### src/rtl/muldiv_sequencer_pkg.sv
// Shared definitions for the multiply/divide sequencer: ALU codes, FSM
// state encodings and the divide-by-zero quotient constant.
package muldiv_sequencer_pkg;

    localparam logic [4:0] ALU_mult = 5'd24;
    localparam logic [4:0] ALU_div  = 5'd25;

    typedef enum logic [1:0] {
        MD_IDLE = 2'd0,
        MD_BUSY = 2'd1,
        MD_DONE = 2'd2
    } md_state_t;

    localparam logic [31:0] MD_DIV0_LO = 32'hFFFF_FFFF;

    function automatic logic [31:0] abs32(input logic [31:0] x);
        return x[31] ? (~x + 32'd1) : x;
    endfunction

endpackage

### src/rtl/muldiv_sequencer_step.sv
// One ITER_BITS-wide iteration of the unsigned datapath: right-shifting
// shift-add multiply or left-shifting restoring divide on {acc_hi, acc_lo}.
module muldiv_step #(
    parameter int ITER_BITS = 1
) (
    input  logic        is_div,
    input  logic [31:0] operand,
    input  logic [31:0] acc_hi,
    input  logic [31:0] acc_lo,
    output logic [31:0] next_hi,
    output logic [31:0] next_lo
);

    logic [32:0] t;
    logic [31:0] h;
    logic [31:0] l;

    // mult: acc_lo holds the unretired multiplier bits, acc_hi the partial sum.
    // div:  acc_lo holds the dividend shifting out / quotient shifting in, acc_hi the remainder.
    always_comb begin
        t = '0;
        h = acc_hi;
        l = acc_lo;
        for (int i = 0; i < ITER_BITS; i++) begin
            if (is_div) begin
                t = {h, l[31]};
                l = {l[30:0], 1'b0};
                if (t >= {1'b0, operand}) begin
                    t    = t - {1'b0, operand};
                    l[0] = 1'b1;
                end
                h = t[31:0];
            end else begin
                t = l[0] ? ({1'b0, h} + {1'b0, operand}) : {1'b0, h};
                h = t[32:1];
                l = {t[0], l[31:1]};
            end
        end
        next_hi = h;
        next_lo = l;
    end

endmodule

### src/rtl/muldiv_sequencer.sv
// Multi-cycle signed multiply/divide unit owning HI/LO. Works on magnitudes
// and applies sign correction when the result is written back in DONE.
module muldiv_sequencer
    import muldiv_sequencer_pkg::*;
#(
    parameter int ITER_BITS = 1   // legal: 1, 2, 4
) (
    input  logic        clk,
    input  logic        reset,
    input  logic        start,
    input  logic [4:0]  op,
    input  logic [31:0] src_a,
    input  logic [31:0] src_b,
    input  logic        flush,
    output logic        busy,
    output logic        stall,
    output logic        done,
    output logic [31:0] hi,
    output logic [31:0] lo
);

    localparam int ITERS = 32 / ITER_BITS;
    localparam int CW    = 6;

    md_state_t   state;
    logic [CW-1:0] count;
    logic        is_div;
    logic        div0;
    logic        sign_q;
    logic        sign_r;
    logic [31:0] operand;
    logic [31:0] acc_hi;
    logic [31:0] acc_lo;
    logic [31:0] step_hi;
    logic [31:0] step_lo;
    logic        valid_op;
    logic        issue;
    logic [63:0] prod_mag;
    logic [63:0] prod_fix;
    logic [31:0] q_fix;
    logic [31:0] r_fix;

    assign valid_op = (op == ALU_mult) || (op == ALU_div);
    assign issue    = start && valid_op && !flush;
    assign stall    = busy | issue;

    muldiv_step #(.ITER_BITS(ITER_BITS)) u_step (
        .is_div  (is_div),
        .operand (operand),
        .acc_hi  (acc_hi),
        .acc_lo  (acc_lo),
        .next_hi (step_hi),
        .next_lo (step_lo)
    );

    always_comb begin
        prod_mag = {acc_hi, acc_lo};
        prod_fix = sign_q ? (~prod_mag + 64'd1) : prod_mag;
        q_fix    = sign_q ? (~acc_lo + 32'd1) : acc_lo;
        r_fix    = sign_r ? (~acc_hi + 32'd1) : acc_hi;
    end

    // busy covers BUSY and DONE so the issuer stays stalled until write-back.
    always_ff @(posedge clk) begin
        if (reset) begin
            state   <= MD_IDLE;
            busy    <= 1'b0;
            done    <= 1'b0;
            hi      <= '0;
            lo      <= '0;
            count   <= '0;
            is_div  <= 1'b0;
            div0    <= 1'b0;
            sign_q  <= 1'b0;
            sign_r  <= 1'b0;
            operand <= '0;
            acc_hi  <= '0;
            acc_lo  <= '0;
        end else begin
            done <= 1'b0;
            case (state)
                MD_IDLE: begin
                    if (issue) begin
                        is_div <= (op == ALU_div);
                        sign_q <= src_a[31] ^ src_b[31];
                        sign_r <= src_a[31];
                        count  <= CW'(ITERS);
                        busy   <= 1'b1;
                        acc_hi <= '0;
                        div0   <= 1'b0;
                        state  <= MD_BUSY;
                        if (op == ALU_div) begin
                            operand <= abs32(src_b);
                            acc_lo  <= abs32(src_a);
                            // Divide by zero: remainder path rebuilds src_a from its magnitude.
                            if (src_b == 32'd0) begin
                                div0   <= 1'b1;
                                acc_hi <= abs32(src_a);
                                state  <= MD_DONE;
                            end
                        end else begin
                            operand <= abs32(src_a);
                            acc_lo  <= abs32(src_b);
                        end
                    end
                end
                MD_BUSY: begin
                    if (flush) begin
                        state <= MD_IDLE;
                        busy  <= 1'b0;
                    end else begin
                        acc_hi <= step_hi;
                        acc_lo <= step_lo;
                        count  <= count - CW'(1);
                        if (count == CW'(1))
                            state <= MD_DONE;
                    end
                end
                MD_DONE: begin
                    state <= MD_IDLE;
                    busy  <= 1'b0;
                    if (!flush) begin
                        done <= 1'b1;
                        if (div0) begin
                            hi <= r_fix;
                            lo <= MD_DIV0_LO;
                        end else if (is_div) begin
                            hi <= r_fix;
                            lo <= q_fix;
                        end else begin
                            hi <= prod_fix[63:32];
                            lo <= prod_fix[31:0];
                        end
                    end
                end
                default: begin
                    state <= MD_IDLE;
                    busy  <= 1'b0;
                end
            endcase
        end
    end

endmodule
### config.mk
export PLATFORM = ihp-sg13g2
export DESIGN_NAME = muldiv_sequencer
export DESIGN_NICKNAME = d
export VERILOG_FILES = /design/src/rtl/muldiv_sequencer_pkg.sv /design/src/rtl/muldiv_sequencer_step.sv /design/src/rtl/muldiv_sequencer.sv
export SDC_FILE = /design/constraint.sdc
export NUM_CORES = 1
export LEC_CHECK = 0
export ABC_AREA = 1
export BUFFER_PORTS_ARGS = -buffer_cell sg13g2_buf_2
export CORE_MARGIN = 25
export CORE_UTILIZATION = 60
export CTS_CLUSTER_SIZE = 6
export DETAILED_ROUTE_END_ITERATION = 8
export PLACE_DENSITY_LB_ADDON = 0.2
export SLEW_MARGIN = 20
export SYNTH_ARGS = -nofsm -noshare
export SYNTH_HDL_FRONTEND = slang
export SYNTH_SLANG_ARGS = --single-unit
### constraint.sdc
create_clock -name clk -period 5.2 [get_ports clk]
set_input_delay 0.26 -clock clk [delete_from_list [all_inputs] [get_ports clk]]
set_output_delay 0.26 -clock clk [all_outputs]
set_load 0.01 [all_outputs]
# After elaboration in Yosys (flattened, before gate mapping)
# Cells that the tools add are included.
[totals] reg_bits=174 output_inout_bits=67 word_cells=92
[op_classes] n_addsub=8 magnitude_cmp=1 eq_ne=9 muxes=39 bitwise_logic=9 reduce_logical=13
[op_table] op="$mux W32" count=19
[op_table] op="$add A32 B1 Y32 const B" count=4
[op_table] op="$not A32 Y32" count=4
[op_table] op="$pmux W32 S2" count=2
[op_table] op="$add A64 B1 Y64 const B" count=1
[op_table] op="$mux W64" count=1
[op_table] op="$not A64 Y64" count=1
[op_table] op="$add A32 B32 Y33" count=1
[op_table] op="$ge A33 B32 Y1" count=1
[op_table] op="$mux W33" count=1
[op_table] op="$logic_not A32 Y1" count=1
[op_table] op="$sub A32 B32 Y32" count=1
[op_table] op="$mux W6" count=2
[op_table] op="$pmux W6 S2" count=1
[op_table] op="$eq A5 B5 Y1 const B" count=2
[op_table] op="$mux W2" count=5
[op_table] op="$reduce_and A2 Y1" count=4
[op_table] op="$eq A6 B1 Y1 const B" count=1
[op_table] op="$mux W1" count=6
[op_table] op="$ne A2 B2 Y1 const B" count=3
[op_table] op="$sub A6 B1 Y6 const B" count=1
[op_table] op="$pmux W2 S2" count=1
[op_table] op="$ne A3 B3 Y1 const B" count=1
[op_table] op="$reduce_and A3 Y1" count=1
[op_table] op="12 further kinds" count=14

# Depth between registers and ports, before layout
# Gate-level depths: netlist of run 1.
[logic_depth] depth_word=7 depth_mapped=45 ltp_nobuf=44

# Hierarchy
# Synthesis of run 1 repeated with hierarchy kept, for this count alone.
[unflattened] cells_unflattened=2305 hier_area_um2=27142.2
[modules_own_cells] module="muldiv_sequencer" instances=1 cells_each=1440 area_each_um2=19808.9 seq_area_each_um2=8524.1
[modules_own_cells] module="muldiv_step" instances=1 cells_each=865 area_each_um2=7333.3 seq_area_each_um2=0.0

# Least setup slack after synthesis of run 1
# No wires, ideal clock.
[synth_path] path_kind="register -> register" startpoint="reg acc_lo[0]" endpoint="reg hi[27]" arrival_ns=3.069 setup_slack_ns=2.002 stages_incl_launch_ff=46 cell_sequence="dfrbpq_1 > buf_16 > nor2_2 > nand3_1 > nor2_2 > inv_2 > nor3_2 > nand3b_1 > nor2_2 > inv_2 > nor2_2 > inv_2 > nor2_2 > nand2_2 > nor2_2 > inv_2 > nor2_2 > inv_2 > (+10 left out) > nand2b_2 > nor2_2 > inv_2 > nor2_2 > inv_2 > nor2_2 > nand2_2 > nor2_2 > nand2b_2 > nor2_2 > nand2_2 > o21ai_1 > nand2_2 > a21oi_2 > o21ai_1 > nand2_2 > xnor2_1 > a22oi_1"
[synth_between] elab_chain_len=5
[synth_rtl] element="from (decl)" line="muldiv_sequencer.sv:33" source="logic [31:0] acc_lo;"
[synth_rtl] element="from (signal assigned)" line="muldiv_sequencer.sv:94" source="acc_lo <= abs32(src_a);"
[synth_rtl] element="from (signal assigned)" line="muldiv_sequencer.sv:103" source="acc_lo <= abs32(src_b);"
[synth_rtl] element="from (signal assigned)" line="muldiv_sequencer.sv:113" source="acc_lo <= step_lo;"
[synth_rtl] element="$not A64 Y64" line="muldiv_sequencer.sv:58" source="prod_fix = sign_q ? (~prod_mag + 64'd1) : prod_mag;"
[synth_rtl] element="$add A64 B1 Y64" line="muldiv_sequencer.sv:58"
[synth_rtl] element="$mux W64" line="muldiv_sequencer.sv:58"
[synth_rtl] element="$mux W32" line="muldiv_sequencer.sv:127" source="end else if (is_div) begin"
[synth_rtl] element="$mux W32" line="muldiv_sequencer.sv:124" source="if (div0) begin"
[synth_rtl] element="to (signal assigned)" line="muldiv_sequencer.sv:125" source="hi <= r_fix;"
[synth_rtl] element="to (signal assigned)" line="muldiv_sequencer.sv:128" source="hi <= r_fix;"
[synth_rtl] element="to (signal assigned)" line="muldiv_sequencer.sv:131" source="hi <= prod_fix[63:32];"
[synth_rtl] element="to (decl)" line="muldiv_sequencer.sv:18" source="output logic [31:0] hi,"
# Every way passes these cells.
# A chain may end at the register's enable or synchronous reset.

# Worst setup path after layout of run 1
[layout_path] startpoint="reg acc_lo[1]" endpoint="reg hi[2]"
# Same word-level chain as after synthesis.

==> results of run 1 <==
[power breakdown]
part | internal (mW) | switching (mW)
clock network | 0.921 | 0.482
registers | 1.83 | 0.0129
logic | 0.123 | 0.249
[through the flow]
stage | total power [mW] | cells | cell area [um2] | worst slack (ns) | hold slack, ns
finish | 3.62 | 2718 | 31300 | 1.06 | 0.0748
global route | 3.73 | 2718 | 31300 | 0.695 | 0.0651
CTS | 3.62 | 2718 | 31300 | 1.06 | 0.0626
detailed placement | 2.23 | 2655 | 29700 | 1.10 | 0.295
global placement | 2.22 | 2655 | 29700 | 1.29 | 0.289
floorplan | 2.11 | 2561 | 29000 | 2.00 | 0.282
[registers in the layout (all words and copies together) (netlist names)]
signal and count:
done 1, state 2, count 6, sign_q 1
acc_hi 32, lo 32, sign_r 1, div0 1
is_div 1, acc_lo 32, busy 1, hi 32
operand 32
[per-layer routing]
layer / routed length, um / track usage (%)
Metal2: 31600 / 30.6
Metal3: 33100 / 22.1
Metal4: 6080 / 1.07
Metal5: 216 / 0.0545
[cells in the final DEF (no fill, tap or decap), types with 23 or more instances in the layout]
cell / count
a21oi_1: 209
a22oi_1: 88
buf_1: 166
buf_2: 139
buf_8: 33
dfrbpq_1: 174
inv_1: 212
nand2_1: 544
nand2b_1: 46
nand3_1: 178
nor2_1: 234
nor2_2: 27
nor2b_1: 28
nor3_1: 23
o21ai_1: 149
tiehi: 174
xnor2_1: 127
xor2_1: 34
[worst paths after layout]
check                                       startpoint  depth (start not counted)  slack (ns)                  endpoint
worst max-delay path            acc_lo[1]$_SDFFE_PP0P_                         42        1.06        hi[2]$_SDFFE_PP0P_
worst min-delay path                             reset                          2        0.07  operand[22]$_SDFFE_PP0P_
worst max register to register  acc_lo[1]$_SDFFE_PP0P_                         42        1.06        hi[2]$_SDFFE_PP0P_
worst min register to register      lo[1]$_SDFFE_PP0P_                          2        0.30        lo[1]$_SDFFE_PP0P_
[area by class of cell]
cell class                      instances  share of cell area [%]
Multi-Input combinational cell       1783                    51.8
Sequential cell                       174                    27.3
Timing Repair Buffer                  305                    7.89
Clock inverter                         14                   0.244
Inverter                              219                    3.96
Clock buffer                           49                    4.81
Tie cell                              174                    4.04
[Yosys cell counts, types with 5 or more instances]
master	n
a22oi_1	88
buf_2	34
nor2_1	234
or2_1	8
a21oi_2	12
inv_2	19
a21oi_1	209
a221oi_1	12
nand2_1	544
nor2_2	27
nand2_2	17
nor2b_1	28
nor3_1	23
buf_1	153
buf_8	5
nand4_1	10
nand2b_1	46
nor3_2	6
dfrbpq_1	174
nand3_1	178
a21o_1	19
inv_1	198
xor2_1	34
xnor2_1	127
buf_4	18
o21ai_1	149
[logic make-up after synthesis]
kind of cell              Yosys count  share of synthesized area [%]
DFF                               174                           30.7
and+or+nand+nor                  1133                           32.6
xor gates and xnor gates          161                           8.41
buffers and inverters             430                           11.1
other                               1                         0.0261
AOI/OAI and AO/OA                 489                           17.2
==> flow_summary.toml, run 1 <==
[synthesis]
synthDistinctLibCells = 34
synth_flop_cell = "dfrbpq_1"
syn-instance-count = 2388
yosys.area.top_type_share_pct = 30.7
ys_ff_latch = 174
synth_area_mm2 = 0.0278
yosys_warnings = 1
syn_avg_cell_area_um2 = 11.6
synth_area_leaders = "dfrbpq_1 (31%), nand2_1 (14%), a21oi_1 (6.8%)"
synth_area_leader_cell = "dfrbpq_1"
ys_seq_area_share_pct = 30.7

[sta]
tightest_slew_ns = 0.408
drv_slew = 0
drv_fanout = 1
min_period_ns = 4.14
skew_ns = 0.0109
fin_crit_sh_pct = 79.7
max-slew-margin-rel_pct = 83.7
finalSetupViolations = 0
rsz0062_at_grt = "no"
hold_viol_final = 0
fmax_mhz = 241
setup_tns_ns = 0

[clock_tree]
path_clk_slew_ns = 0.03
numCtsBuffers = 49
cts_buffer_depth = 3
htreeDepth = 5
cts_tree = "done"
cts-resized-gates = 0
clk_latency_ns = 0.38
cts.sink_count = 174
cts_setup_buffers = 0
ctsHoldBuffers = 0
root_buffer = "buf_8"

[critical_path]
worstPathArrival_ns = 4.38
crit_family = "simple AND/OR/NAND/NOR gates"
critPathMaxStageDelay_ns = 0.29
critPathSlowestCell = "xnor2_1"
required_ns = 5.44
cpMostUsedCell = "nor2_2"
critPathBufInv = 12
cp-start-kind = "flop"
cp_max_fo = 6
critical_path_class = "flop to flop"
cp-end-kind = "flop"

[final_layout]
syn_to_final_growth_pct = 12.4
seq_area_mm2 = 0.00852
antenna_cells = 0
layout.nets = 2779
multi_input_comb_area_mm2 = 0.0162
n_fill_cell = 2400
fin_util_pct = 68.8
drive_gt1_share_pct = 10.1

[floorplanning]
core-area_mm2 = 0.0454
die_y_um = 265
placementRows = 56
die-area_mm2 = 0.0703
start_util_pct = 61.2
tap_cells = 0
die_w_um = 265
ioPinCount = 140

[flow_run]
max_cap_viol_count = 0

[routing]
drtIter0Drc = 1295
antenna_left = 0
viasPerCell = 6.16
remaining_drc_errors = 0
avgRoutedWirePerCell_um = 26.1
totalWireLength_um = 71000
firstDrtPassIters = 4
via_count = 16730

[global_route]
grt_pass1_wl_um = 108000
overflow = 0
grt_pass1_vias = 16116
grtUsageTotal_pct = 13.2
grt_start_max_net_pins = 17
antenna_found_initial = 0

[placed_design]
io_buffers = 139
gp_congestion = 0.571
dpl.hpwl_um = 58400

[min_path]
min_path_type = "primary input to flop"

[power]
powerDensity_mw_per_mm2 = 116
ir_worst_vdd_mv = 6.17
p_leak_nw = 1030

[outcome]
outcome = "finished with violations"
violations = "max-fanout violations"
Power figures use the tool's default switching activity.
==> inputs of run 2 (changes only) <==
clock period = 4.1 ns   (was 5.2 ns; I/O delays follow)
==> run 2 against run 1 <==
Effect of this change: the flow finishes with violations (max-fanout violations, negative setup slack); wire length increased by 3.5%; total power increased by 29%; design area increased by 1.7%; maximum frequency decreased by 0.76%; largest power group unchanged; non-clock buffer count increased by 68; clock-buffer cell count unchanged; clock skew increased by 0.0016 ns; setup slack got worse by 1.1 ns; critical path type unchanged; sequential share of layout area decreased by 0.45 points; hold slack got worse by 0.015 ns; combinational power increased by 44%.
==> flow_summary.toml, run 2 (synthesis gave the netlist of run 1 again) <==
[critical_path]
r2r_cells = 51
critical_path_class = "flop to flop"
cp_max_fo = 3
crit_family = "buffers and inverters"
cp-end-kind = "flop"
cp-start-kind = "flop"
required_ns = 4.34
worst-path-stages = 51
critPathBufInv = 40
cpMostUsedCell = "buf_1"
worstPathArrival_ns = 4.42
critPathMaxStageDelay_ns = 0.19
critPathSlowestCell = "dfrbpq_2"

[floorplanning]
start_util_pct = 61.2
core-area_mm2 = 0.0454
die_w_um = 265
die_y_um = 265
tap_cells = 0
ioPinCount = 140
die-area_mm2 = 0.0703
placementRows = 56

[final_layout]
n_fill_cell = 2358
final_area_mm2 = 0.0318
layout_common_cells = "nand2_1 (544), nor2_1 (234), buf_1 (229), inv_1 (212), a21oi_1 (208)"
antenna_cells = 0
layout_commonest_cell = "nand2_1"
seq_area_mm2 = 0.00853
layout.nets = 2847
multi_input_comb_area_mm2 = 0.0162
drive_gt1_share_pct = 10.2
syn_to_final_growth_pct = 14.4

[sta]
max-slew-margin-rel_pct = 80.2
hold_viol_final = 0
drv_fanout = 1
timing.hold.ws_ns = 0.0602
skew_ns = 0.0125
fin_crit_sh_pct = 102
min_period_ns = 4.18
finalSetupViolations = 1
fmax_mhz = 240
drv_slew = 0
rsz0062_at_grt = "yes"
setup_tns_ns = -0.0752
tightest_slew_ns = 0.496
setup_ws_ns = -0.0752

[flow_run]
max_cap_viol_count = 0

[routing]
drtIter0Drc = 1371
via_count = 17241
viasPerCell = 6.19
totalWireLength_um = 73500
firstDrtPassIters = 5
remaining_drc_errors = 0
avgRoutedWirePerCell_um = 26.4
antenna_left = 0

[clock_tree]
clk_latency_ns = 0.38
cts.sink_count = 174
root_buffer = "buf_8"
cts_buffer_depth = 3
path_clk_slew_ns = 0.03
cts_tree = "done"
ctsHoldBuffers = 0
numCtsBuffers = 49
htreeDepth = 5

[global_route]
antenna_found_initial = 0
grtUsageTotal_pct = 13.4
overflow = 0
grt_start_max_net_pins = 17
grt_pass1_wl_um = 110000
grt_pass1_vias = 16272

[placed_design]
dpl.hpwl_um = 58700
gp_congestion = 0.554
io_buffers = 139
post_dp_cell_area_mm2 = 0.0297

[power]
power_mw = 4.68
powerDensity_mw_per_mm2 = 147
ir_worst_vdd_mv = 5.39
p_leak_nw = 1000

[outcome]
violations = "max-fanout violations, negative setup slack"
outcome = "finished with violations"

[min_path]
min_path_cells = 3
min_path_type = "primary input to flop"
## run 2: cell types whose count changed in the layout (fill, tap and decap cells not counted), sizes merged
cell	delta
buf	+68
## run 2: final timing paths
kind,start,endpoint,slack (ns)
worst max-delay path,acc_lo[0]$_SDFFE_PP0P_,lo[13]$_SDFFE_PP0P_,-0.08
worst min-delay path,src_a[0],operand[0]$_SDFFE_PP0P_,0.06
worst max register to register,acc_lo[0]$_SDFFE_PP0P_,lo[13]$_SDFFE_PP0P_,-0.08
worst min register to register,hi[29]$_SDFFE_PP0P_,hi[29]$_SDFFE_PP0P_,0.31
## run 2: through the flow
| stage | utilization [%] | cells | setup WS [ns] |
|---|---|---|---|
| floorplan | - | 2561 | 0.902 |
| global placement | 65.4 | 2662 | 0.242 |
| detailed placement | 65.4 | 2662 | 0.150 |
| CTS | 68.9 | 2725 | 0.104 |
| global route | 70.0 | 2786 | -0.365 |
| finish | 70.0 | 2786 | -0.0752 |
## run 2: repair_timing
item | 4_1_cts | 5_1_grt
setup buffers | 0 | 61
gates resized for setup | 0 | 7
endpoints found under the setup margin | 0 | 26
## run 2: area by class of cell
cell class                      instances  share of cell area (%)
Multi-Input combinational cell       1783                    50.9
Sequential cell                       174                    26.8
Tie cell                              174                    3.97
Timing Repair Buffer                  373                    9.43
Clock inverter                         14                   0.240
Inverter                              219                    3.89
Clock buffer                           49                    4.73
## run 2: report_power, final
| part | internal (mW) | switching, mW |
|---|---|---|
| Combinational | 0.196 | 0.342 |
| Sequential | 2.33 | 0.0165 |
| Clock | 1.17 | 0.626 |
## run 2: routing by layer
layer,wire [um],vias to the layer above,global-route usage [%],share of wire [%]
Metal1,-,8421,-,-
Metal4,6590,27,1.08,9.0
Metal3,33600,918,22.4,46
Metal2,33100,7875,30.9,45
Metal5,261,-,0.0496,0.35
## run 2: worst reg2reg max path, delay by kind of cell, from the launching register on
family / cells / stage delay [ns]
buffers and inverters: 40 / 2.75
and+or+nand+nor: 10 / 1.02
DFF: 1 / 0.19
AOI/OAI and AO/OA: 1 / 0.08
